[config.mk]
export PLATFORM = asap7
export DESIGN_NAME = seq1000_detector
export DESIGN_NICKNAME = d
export VERILOG_FILES = /design/src/rtl/seq1000_detector.sv
export SDC_FILE = /design/constraint.sdc
export NUM_CORES = 1
export LEC_CHECK = 0
export BUFFER_PORTS_ARGS = -buffer_cell BUFx2_ASAP7_75t_R
export CAP_MARGIN = 20
export CORE_AREA = 1 1 5.1 5.3
export CORNER = TC
export CTS_CLUSTER_SIZE = 24
export DETAILED_ROUTE_END_ITERATION = 10
export DIE_AREA = 0 0 6.1 6.3
export PLACE_DENSITY = 0.34
export SYNTH_ARGS = -nofsm -noshare
export SYNTH_HDL_FRONTEND = slang
export SYNTH_SLANG_ARGS = --single-unit
[constraint.sdc]
# times in ps, capacitances in fF
create_clock -name clock -period 180 [get_ports clock]
set_clock_uncertainty 10 [all_clocks]
set_input_delay 0 -clock clock [delete_from_list [all_inputs] [get_ports clock]]
set_output_delay 0 -clock clock [all_outputs]
set_load 5 [all_outputs]
[src/rtl/seq1000_detector.sv]
// Moore detector for the serial pattern 1,0,0,0 (oldest first); out is a registered state decode.
// Optional match counter enabled by defining SEQ1000_DETECTOR_COUNT_EN.
module seq1000_detector #(
    parameter int COUNT_W = 8
) (
    input  logic clock,
    input  logic reset,
    input  logic in,
    output logic out
`ifdef SEQ1000_DETECTOR_COUNT_EN
    ,
    output logic [COUNT_W-1:0] match_count
`endif
);

    typedef enum logic [2:0] {
        S0    = 3'd0,
        S1    = 3'd1,
        S10   = 3'd2,
        S100  = 3'd3,
        S1000 = 3'd4
    } state_t;

    state_t state_r;
    logic   out_r;
    state_t next_s;

    // Any 1 restarts the match from S1; unused encodings fall back to idle.
    function automatic state_t next_state_f(input state_t cur, input logic bit_v);
        state_t nxt;
        case (cur)
            S0:      nxt = bit_v ? S1 : S0;
            S1:      nxt = bit_v ? S1 : S10;
            S10:     nxt = bit_v ? S1 : S100;
            S100:    nxt = bit_v ? S1 : S1000;
            S1000:   nxt = bit_v ? S1 : S0;
            default: nxt = S0;
        endcase
        return nxt;
    endfunction

    assign next_s = next_state_f(state_r, in);

    // State register with the detect flag registered alongside it.
    always_ff @(posedge clock or negedge reset) begin
        if (!reset) begin
            state_r <= S0;
            out_r   <= 1'b0;
        end else begin
            state_r <= next_s;
            out_r   <= (next_s == S1000);
        end
    end

    assign out = out_r;

`ifdef SEQ1000_DETECTOR_COUNT_EN
    logic [COUNT_W-1:0] count_r;

    // Saturating count of entries into S1000.
    always_ff @(posedge clock or negedge reset) begin
        if (!reset) begin
            count_r <= '0;
        end else if ((next_s == S1000) && (count_r != {COUNT_W{1'b1}})) begin
            count_r <= count_r + COUNT_W'(1);
        end else begin
            count_r <= count_r;
        end
    end

    assign match_count = count_r;
`endif

endmodule

### Word level (Yosys, flattened, before mapping)

Cells that the tools add are included.

| operators by class | value |
|---|---|
| reductions and logical operators | 2 |
| equal/unequal tests | 5 |
| muxes and demuxes | 5 |

Operators by type and width:

| kind | number |
|---|---|
| $pmux 3 s4 | 1 |
| $eq 3x2->1 const B | 2 |
| $eq 3x3->1 const B | 2 |
| $mux 2 | 2 |
| $eq 3x1->1 const B | 1 |
| $logic_not 3->1 | 1 |
| $mux 3 | 1 |
| $reduce_or 2->1 | 1 |
| $mux 1 | 1 |

| word-level totals | value |
|---|---|
| word-level logic and storage cells | 14 |
| output and inout bits | 1 |
| input port bits | 3 |
| flip-flop bits (word level) | 4 |

### Depth between registers and ports, before layout

Gate-level depths: netlist of run 1.

| logic depth | value |
|---|---|
| word-level depth | 4 |
| mapped depth | 2 |
| depth with buffers taken out | 2 |

### Least setup slack after synthesis of run 1

OpenSTA, ideal clock, no wires.

| path | value |
|---|---|
| path kind | register to register |
| start | register state_r[0] |
| end | register state_r[1] |
| data required time | 149.8 ps |
| buffers on the path | 0 |
| arrival time | 119.3 ps |
| library setup time | 20.2 ps |
| stages on the path, launching flop included | 3 |
| setup slack | 30.5 ps |
| clock period less this slack | 149.5 ps |
| cells stage by stage | DFFASRHQNx1 > XOR2x1 > AND3x2 |

| on the way | value |
|---|---|
| word-level cells in the longest chain between the ends | 3 |
| elaborated cells between the ends (all ways) | 7 |
| those cells by class | eq/ne (4); mux (1); reduce/logical (2) |

Ends and longest elaborated chain:

| element | line | RTL |
|---|---|---|
| from (decl) | 24 | `state_t state_r;` |
| from (signal assigned) | 50 | `state_r <= next_s;` |
| $eq 3x3->1 / $logic_not 3->1 (equally long branches) | 31 | `case (cur)` |
| $reduce_or 2->1 (no source line) | -- |  |
| $pmux 3 s4 (*) | 31 |  |
| via next_s[1] | 26 | `state_t next_s;` |

The timed path passes the listed nets; every way through them passes the cells marked *.

### Worst setup path after layout of run 1

| path | value |
|---|---|
| start | register out_r (netlist: out) |
| end | output out |

RTL lines:

| element | line | RTL |
|---|---|---|
| from (decl) | 25 | `logic out_r;` |
| from (signal assigned) | 51 | `out_r <= (next_s == S1000);` |
| to (decl) | 9 | `output logic out` |

No word-level cell between the ends.

==> flow_metrics.tcl, run 1 <==
set metrics [dict create \
    outcome "finished, final reports clean" \
    fp.dieH_um 6.30 \
    fin_nets 33 \
    via_per_inst 2.85 \
    ys_ff_latch 3 \
    clock_latency_ps 34 \
    max_cap_violations 0 \
    core_area_um2 16.4 \
    grt_util_m2 0.0339 \
    busiest_layer "M2" \
    numCtsBuffers 3 \
    ant_nets 0 \
    dpl.hpwl_um 27.4 \
    dr.pass1.iters 2 \
    globalplace.congestion 0.457 \
    synth.top_cell.area_share 0.553 \
    num_io_pins 4 \
    worst-path-max-fanout 5 \
    tns_ps 0 \
    drt_iter0_drc 13 \
    crit_chain "INVx1 -> BUFx2" \
    clk_path_buf_depth 2 \
    synth_comb_area_leader "simple AND/OR/NAND/NOR gates" \
    slew_viol_final 0 \
    track_usage 0.0154 \
    routed-via-count 168 \
    die_area_um2 38.4 \
    max_slew_margin 0.852 \
    power.density_mw_per_mm2 17200 \
    hold_path.class "in2async" \
    drt_wl_total_um 35 \
    fin_crit_sh 0.888 \
    chipWidth_um 6.10 \
    syn_inst 14 \
    cts_num_sinks 3 \
    grt_pass1_wl_um 70 \
    cpPeakStageDelay_ps 72 \
    cts_tree "built" \
    ys_top_cells_by_area "DFFASRHQNx1 (55%), INVx1 (8.5%), XOR2x1 (8.5%), AO22x2 (7.1%), AND3x2 (5.0%)" \
    cp-start-kind "flop" \
    rsz0062_at_grt "false" \
    crit_type "reg2out" \
    multi_input_area_um2 0.700 \
    finalHoldViolations 0 \
    slowest_stage "DFFASRHQNx1" \
    synth_compound_area_frac 0.113 \
    critical_path_buf_inv_count 2 \
    clk_pin_slew_ps 9 \
    p_leak_nw 2.11 \
    drive_gt1_frac 0.552 \
    layout_min_cycle_time_ps 160 \
    post-cts-setup-buffer-count 0 \
    htreeDepth 1 \
    grt_use_m3 0.0220 \
    grt_overflow_total 0 \
    antennaDiodeCount 0 \
    gr-usage-m4 0.00573 \
    pre_cts_ws_ps 24.8 \
    grt_pass1_vias 183 \
    io_buffers 3 \
    drc 0 \
    fill_cells 93 \
    crit_arrival_ps 150 \
    worstReg2RegStart "state_r[0]" \
    yosys.area.top_type "DFFASRHQNx1" \
    wl_per_cell_um 0.593 \
    tightest_slew_ps 47.3 \
    num_rows 15 \
    yosysUniqueCellTypes 9 \
    clockRootBuffer "BUFx2" \
    ff_latch_area_um2 1.14 \
    synth-adder-area-share 0 \
    yosys.area_share.simple 0.142 \
    end_kind "output port" \
    crit_family "flip-flops" \
    timing.fmax_mhz 6260 \
    finalSetupViolations 0 \
    crit_start "out" \
    syn-cell-area_um2 2.06 \
    syn2layout_area_growth_pct 92.9 \
    synth_xor_xnor_area_share 0.0851 \
    setup_ws_ps 20.2 \
    yosysSeqAreaShare 0.553 \
    synth_warnings 1 \
    crit_required_ps 170 \
    start_util 0.125 \
    vdd_drop_max_mv 2.95 \
    cts_resized 0 \
    grt_max_degree 6 \
    avgSynthCellArea_um2 0.147 \
]
==> layout by cell type (no fill, tap or decap), drive strengths merged <==
master     instances
AND4               1
XOR2               1
DFFASRHQN          3
AO21               1
AND3               1
TIEHI              3
BUF               13
AND2               1
INV                4
AO22               1
==> worst min-delay path: stages <==
cell and delay [ps]:
BUFx2 13, BUFx2 16, BUFx2 16, BUFx2 15
BUFx2 19
==> metrics by stage <==
| step | hold slack, ps | util | total power, mW | area, um^2 | instances |
|---|---|---|---|---|---|
| after floorplan | -31.2 | - | 0.0319 | 2.14 | 16 |
| after global placement | -16.5 | 0.197 | 0.0346 | 3.24 | 49 |
| after detailed placement | -16.5 | 0.197 | 0.0348 | 3.24 | 49 |
| after CTS | 8.66 | 0.242 | 0.0687 | 3.97 | 59 |
| after global routing | 9.52 | 0.242 | 0.0717 | 3.97 | 59 |
| final | 9.03 | 0.242 | 0.0681 | 3.97 | 59 |
==> where the power goes <==
group          switching [mW]  internal [mW]  total, mW
sequential            0.00380         0.0186     0.0224
combinational         0.00554        0.00855     0.0141
clock                 0.00952         0.0221     0.0316
==> kinds of logic after synthesis <==
| family | after synthesis |
|---|---|
| AO/OA/AOI/OAI | 2 |
| XOR/XNOR | 1 |
| buffers and inverters | 4 |
| flip-flops | 3 |
| other | 1 |
| AND/OR/NAND/NOR | 3 |
==> routing by layer <==
| metal | vias up | routed length, um |
|---|---|---|
| M1 | 67 | - |
| M2 | 85 | 15 |
| M3 | 11 | 13 |
| M4 | 5 | 3 |
| M5 | 0 | 2 |
| M6 | 0 | 0 |
| M7 | - | 0 |
==> cells in the mapped netlist (all sizes together) <==
cell	count
INV	4
DFFASRHQN	3
AND2	1
AND3	1
AND4	1
AO21	1
AO22	1
TIEHI	1
XOR2	1
==> what timing repair did <==
item	CTS	global route
hold buffers	6	0
setup endpoints to repair	0	0
hold endpoints to repair	6	0
==> layout make-up <==
| cell class | count | share of cell area |
|---|---|---|
| tap | 30 | 0.221 |
| multi-input combinational | 6 | 0.176 |
| inverter | 4 | 0.0441 |
| timing repair buffer | 9 | 0.165 |
| tie | 3 | 0.0331 |
| sequential | 3 | 0.287 |
| clock buffer | 4 | 0.0735 |
==> path summary, 6_finish.rpt <==
check | slack [ps] | endpoint | cells after the start
min reg2reg | 71 | state_r[1] | 1
min | 9 | out | 5
max | 20 | out | 2
min in group clock | 12 | out | 5
max reg2reg | 24 | state_r[1] | 2
max in group asynchronous | 135 | state_r[1] | 5
==> sequential cells by signal (all words and copies together) (netlist names) <==
signal / flops
state_r: 2
out: 1
Note: power is estimated with default switching activity, not from simulation.
==> inputs of run 2 (changes only) <==
--- a/config.mk
+++ b/config.mk
@@ -5,14 +5,14 @@
 export SDC_FILE = /design/constraint.sdc
 export NUM_CORES = 1
 export LEC_CHECK = 0
+export ABC_AREA = 1
 export BUFFER_PORTS_ARGS = -buffer_cell BUFx2_ASAP7_75t_R
-export CAP_MARGIN = 20
 export CORE_AREA = 1 1 5.1 5.3
 export CORNER = TC
 export CTS_CLUSTER_SIZE = 24
 export DETAILED_ROUTE_END_ITERATION = 10
 export DIE_AREA = 0 0 6.1 6.3
-export PLACE_DENSITY = 0.34
+export PLACE_DENSITY = 0.36
 export SYNTH_ARGS = -nofsm -noshare
 export SYNTH_HDL_FRONTEND = slang
 export SYNTH_SLANG_ARGS = --single-unit
==> run 2 against run 1 <==
Net effect:
- flip-flop and latch count did not move
- largest power group unchanged
- global-route usage is 0.27 points lower
- power up 5.0%
- cell area rose by 7.4%
- register-to-register slack better by 4 ps
- combinational power increased by 15%
- sequential power is 5% higher
- die area is the same
- synthesized cell count is 7.1% higher
- maximum frequency shrank 1.3%
==> flow_metrics.tcl, run 2 <==
set metrics [dict create \
    wl_m2_um 14 \
    synth_most_common_cell "DFFASRHQNx1" \
    htreeDepth 1 \
    ys_ff_latch 3 \
    fin_area_um2 4.26 \
    slew_viol_final 0 \
    grt_use_m3 0.0163 \
    timing.fmax_mhz 6180 \
    yosysUniqueCellTypes 10 \
    ff2ff_path_depth 2 \
    max_cap_violations 0 \
    hold_slack_ps 7.62 \
    synth.top_cell.area_share 0.484 \
    clockRootBuffer "BUFx2" \
    drc 0 \
    p_leak_nw 2.29 \
    cts_tree "built" \
    avgSynthCellArea_um2 0.156 \
    io_buffers 3 \
    clock_latency_ps 34 \
    largest-register "state_r" \
    combPwrFrac 0.227 \
    tns_ps 0 \
    numCtsBuffers 3 \
    syn-cell-area_um2 2.35 \
    worst-path-max-fanout 3 \
    max_slew_margin 0.824 \
    crit_start "out" \
    grt_overflow_total 0 \
    wl_per_cell_um 0.500 \
    dp_cells 50 \
    layout_min_cycle_time_ps 162 \
    post-cts-setup-buffer-count 0 \
    chipWidth_um 6.10 \
    fin_nets 34 \
    num_rows 15 \
    crit_arrival_ps 152 \
    vdd_drop_max_mv 1.48 \
    yosysSeqAreaShare 0.484 \
    ant_nets 0 \
    cpPeakStageDelay_ps 73 \
    drt_wl_total_um 30 \
    clk_path_buf_depth 2 \
    cp-start-kind "flop" \
    m3_length_um 12 \
    synth_warnings 1 \
    synth-main-ff-cell "DFFASRHQNx1" \
    synth_common_cells "DFFASRHQNx1 (3), AOI21x1 (2), INVx1 (2), NOR2x2 (2)" \
    min_path_cells 5 \
    final_common_cell "BUFx2" \
    outcome "finished, final reports clean" \
    syn2layout_area_growth_pct 81.4 \
    intPower_uw 48.4 \
    clkPwrFrac 0.444 \
    slowest_stage "DFFASRHQNx1" \
    drive_gt1_frac 0.600 \
    power.density_mw_per_mm2 16800 \
    final_cell_mix "BUFx2 (13), DFFASRHQNx1 (3), TIEHIx1 (3)" \
    syn_inst 15 \
    hp-start "in" \
    clk_pin_slew_ps 9 \
    grt_pass1_wl_um 55 \
    dr.pass1.iters 1 \
    hold_path.class "in2reg" \
    async_reset_ff_frac 1.00 \
    via_per_inst 2.82 \
    ys_top_cells_by_area "DFFASRHQNx1 (48%), NOR2x2 (12%), AOI21x1 (9.9%), XNOR2x1 (7.5%), NAND2x2 (6.2%)" \
    crit_type "reg2out" \
    grt_util_m2 0.0236 \
    seqPwrFrac 0.330 \
    end_kind "output port" \
    drt_iter0_drc 0 \
    rsz0062_at_grt "false" \
    largest_reg_flops 2 \
    grt_max_degree 5 \
    switching_share 0.323 \
    grt_pass1_vias 159 \
    antennaDiodeCount 0 \
    track_usage 0.0127 \
    worstReg2RegStart "state_r[0]" \
    p_sw_uw 23.1 \
    cts_num_sinks 3 \
    wl_m4_um 2 \
    num_io_pins 4 \
    die_area_um2 38.4 \
    fp.dieH_um 6.30 \
    finalSetupViolations 0 \
    fin_cells 60 \
    core_area_um2 16.4 \
    busiest_layer "M2" \
    finalHoldViolations 0 \
    tightest_slew_ps 56.4 \
    gr-usage-m4 0.00917 \
    routed-via-count 169 \
    globalplace.congestion 0.457 \
    fin_crit_sh 0.899 \
    yosys.area.top_type "DFFASRHQNx1" \
    crit_chain "INVx1 -> BUFx2" \
    start_util 0.143 \
    dpl.hpwl_um 26.4 \
    crit_required_ps 170 \
    placed_area_um2 3.53 \
]
-- run 2: area by class of cell --
class / instances / area, um^2
fillers: 85 / 12.1
inverters: 3 / 0.146
flip-flops and latches: 3 / 1.14
clock buffers: 4 / 0.292
repair buffers: 9 / 0.656
tie cells: 3 / 0.131
multi-input cells: 8 / 1.02
well taps: 30 / 0.875
-- run 2: worst paths after layout --
check | end | slack (ps)
setup / recovery | out | 18
hold / removal | out | 8
setup reg to reg | state_r[1] | 28
hold reg to reg | state_r[0] | 73
max in group asynchronous | state_r[0] | 136
min in group asynchronous | state_r[1] | 8
-- run 2: timing repair --
action | CTS | global route
hold endpoints to repair | 6 | 0
hold buffers | 6 | 0
gates resized for setup | 0 | 0
-- run 2: metal layers --
metal  up-vias  part of all wire
M6           0                 0
M3           6              0.40
M4           4             0.067
M5           0             0.033
M1          67                 -
M7           -                 0
M2          92              0.47
-- run 2: worst max-delay path, delay by kind of cell, from the launching register on --
family / cells / cell delay (ps)
buffers and inverters: 2 / 44
flip-flops: 1 / 73
-- run 2: cells by family after synthesis --
family                    after synthesis  synth area share
xor gates and xnor gates                1            0.0745
other                                   1            0.0186
buffers and inverters                   3            0.0621
and+or+nand+nor                         5             0.261
DFF                                     3             0.484
AOI/OAI and AO/OA                       2            0.0994
-- run 2: power by group through the flow --
stage               Combinational, mW  Sequential, mW  Clock (mW)
floorplan                      0.0119          0.0234           0
global placement               0.0142          0.0238           0
detailed placement             0.0142          0.0238           0
CTS                            0.0164          0.0236      0.0320
global route                   0.0172          0.0238      0.0326
finish                         0.0162          0.0236      0.0317
-- run 2: metrics by stage --
step | total power, mW | setup WS, ps | utilization
global route | 0.0736 | 14.2 | 0.260
global placement | 0.0380 | 28.1 | 0.215
floorplan | 0.0353 | 32.4 | -
detailed placement | 0.0380 | 27.2 | 0.215
CTS | 0.0720 | 17.5 | 0.260
finish | 0.0715 | 18.1 | 0.260
==> inputs of run 3 (changes only) <==
--- a/config.mk
+++ b/config.mk
@@ -7,8 +7,10 @@
 export LEC_CHECK = 0
 export ABC_AREA = 1
 export BUFFER_PORTS_ARGS = -buffer_cell BUFx2_ASAP7_75t_R
+export CAP_MARGIN = 20
 export CORE_AREA = 1 1 5.1 5.3
 export CORNER = TC
+export CTS_BUF_LIST = BUFx8_ASAP7_75t_R
 export CTS_CLUSTER_SIZE = 24
 export DETAILED_ROUTE_END_ITERATION = 10
 export DIE_AREA = 0 0 6.1 6.3
==> run 3 against run 2 <==
Net effect:
- non-clock buffer count is the same
- routed wire length up 6.7%
- highest routed layer unchanged
- clock power is 120% higher
- critical endpoint unchanged
- via count grew 3.0%
- flip-flop and latch count stayed put
- first-iteration DRC count unchanged
- critical path type unchanged
- power grew 52%
- register-to-register slack hardly changed
- die area unchanged
- count of clock-buffer cells in the layout fell by 1
- global-route usage increased by 0.096 points
==> flow_metrics.tcl, run 3 (same netlist as run 2, synthesis figures left out) <==
set metrics [dict create \
    globalplace.congestion 0.457 \
    wl_m4_um 3 \
    grt_pass1_wl_um 59 \
    crit_chain "INVx1 -> BUFx2" \
    vdd_drop_max_mv 2.44 \
    crit_family "flip-flops" \
    drive_gt1_frac 0.567 \
    antennaDiodeCount 0 \
    htreeDepth 1 \
    num_io_pins 4 \
    ff_latch_area_um2 1.14 \
    drt_wl_total_um 32 \
    tightest_slew_ps 56.4 \
    timing.fmax_mhz 5940 \
    start_util 0.143 \
    p_leak_nw 2.76 \
    io_buffers 3 \
    clk_path_buf_depth 2 \
    drc 0 \
    largest-register "state_r" \
    clockRootBuffer "BUFx8" \
    crit_arrival_ps 158 \
    outcome "finished, final reports clean" \
    ant_nets 0 \
    chipWidth_um 6.10 \
    wl_m2_um 14 \
    final_common_cell "BUFx2" \
    worst-path-max-fanout 3 \
    hold_path.class "in2reg" \
    m3_length_um 13 \
    hold_slack_ps 1.11 \
    syn2layout_area_growth_pct 93.2 \
    setup_ws_ps 11.7 \
    dr.pass1.iters 1 \
    grt_pass1_vias 175 \
    slowest_stage "DFFASRHQNx1" \
    cpPeakStageDelay_ps 73 \
    fin_nets 34 \
    track_usage 0.0137 \
    hp-start "in" \
    cts_num_sinks 3 \
    fin_crit_sh 0.935 \
    cts_tree "built" \
    grt_util_m2 0.0246 \
    critical_path_buf_inv_count 2 \
    clock_latency_ps 40 \
    fp.dieH_um 6.30 \
    rsz0062_at_grt "false" \
    numCtsBuffers 3 \
    core_area_um2 16.4 \
    die_area_um2 38.4 \
    utilization 0.276 \
    grt_max_degree 5 \
    end_kind "output port" \
    tns_ps 0 \
    slew_viol_final 0 \
    power.density_mw_per_mm2 24000 \
    drt_iter0_drc 0 \
    grt_use_m3 0.0195 \
    max_cap_violations 0 \
    crit_start "out" \
    busiest_layer "M2" \
    cts_resized 0 \
    largest_reg_flops 2 \
    post-cts-setup-buffer-count 0 \
    cp-start-kind "flop" \
    gr-usage-m4 0.0126 \
    crit_type "reg2out" \
    grt_overflow_total 0 \
    multi_input_area_um2 1.02 \
    report.power.total_uw 109 \
    max_slew_margin 0.824 \
    fill_cells 87 \
    pre_cts_ws_ps 27.2 \
    finalHoldViolations 0 \
    clk_pin_slew_ps 9 \
    wl_per_cell_um 0.533 \
    routed-via-count 174 \
    crit_required_ps 170 \
    num_rows 15 \
    final_cell_mix "BUFx2 (9), INVx1 (3), BUFx8 (3), DFFASRHQNx1 (3), TIEHIx1 (3)" \
    via_per_inst 2.90 \
    finalSetupViolations 0 \
    layout_min_cycle_time_ps 168 \
    dpl.hpwl_um 26.4 \
    worstReg2RegStart "state_r[1]" \
]
[run 3: cell count changes in the layout (fill, tap and decap cells not counted)]
cell / previous run / this run
BUFx2: 13 / 9
BUFx8: 0 / 3
INVx1: 2 / 3
[run 3: tightest hold or removal path, cell delays in order]
cell and delay [ps]:
BUFx2 13, BUFx2 17, INVx1 9, NAND2x2 13, NOR2x2 11
[run 3: metrics by stage]
stage | cell area [um^2] | instances
after floorplan | 2.43 | 17
after global placement | 3.53 | 50
after detailed placement | 3.53 | 50
after CTS | 4.53 | 60
after global routing | 4.53 | 60
final | 4.53 | 60
[run 3: repair_timing]
| action | CTS | global route |
|---|---|---|
| hold buffers | 6 | 0 |
| hold endpoints to repair | 6 | 0 |
| setup endpoints to repair | 0 | 0 |
[run 3: path summary, 6_finish.rpt]
kind / end / slack [ps] / depth (start not counted)
min reg2reg: state_r[0] / 73 / 2
min: state_r[1] / 1 / 5
min in group asynchronous: state_r[1] / 2 / 5
max: out / 12 / 2
max reg2reg: state_r[1] / 29 / 2
max in group asynchronous: state_r[0] / 143 / 5
[run 3: per-layer routing]
metal / vias up / part of all wire
M1: 67 / -
M2: 97 / 0.44
M6: 0 / 0
M3: 7 / 0.41
M5: 0 / 0.031
M4: 3 / 0.094
M7: - / 0
[run 3: cell type report]
type,count,area share
sequential,3,0.251
multi-input combinational,8,0.225
tap,30,0.193
timing repair buffer,9,0.145
clock buffer,3,0.116
inverter,3,0.0322
tie,3,0.0289
clock inverter,1,0.00965
[run 3: power breakdown]
part / leakage, nW / internal [mW] / switching (mW)
clock: 0.742 / 0.0569 / 0.0119
combinational: 1.53 / 0.00773 / 0.00849
sequential: 0.489 / 0.0186 / 0.00496
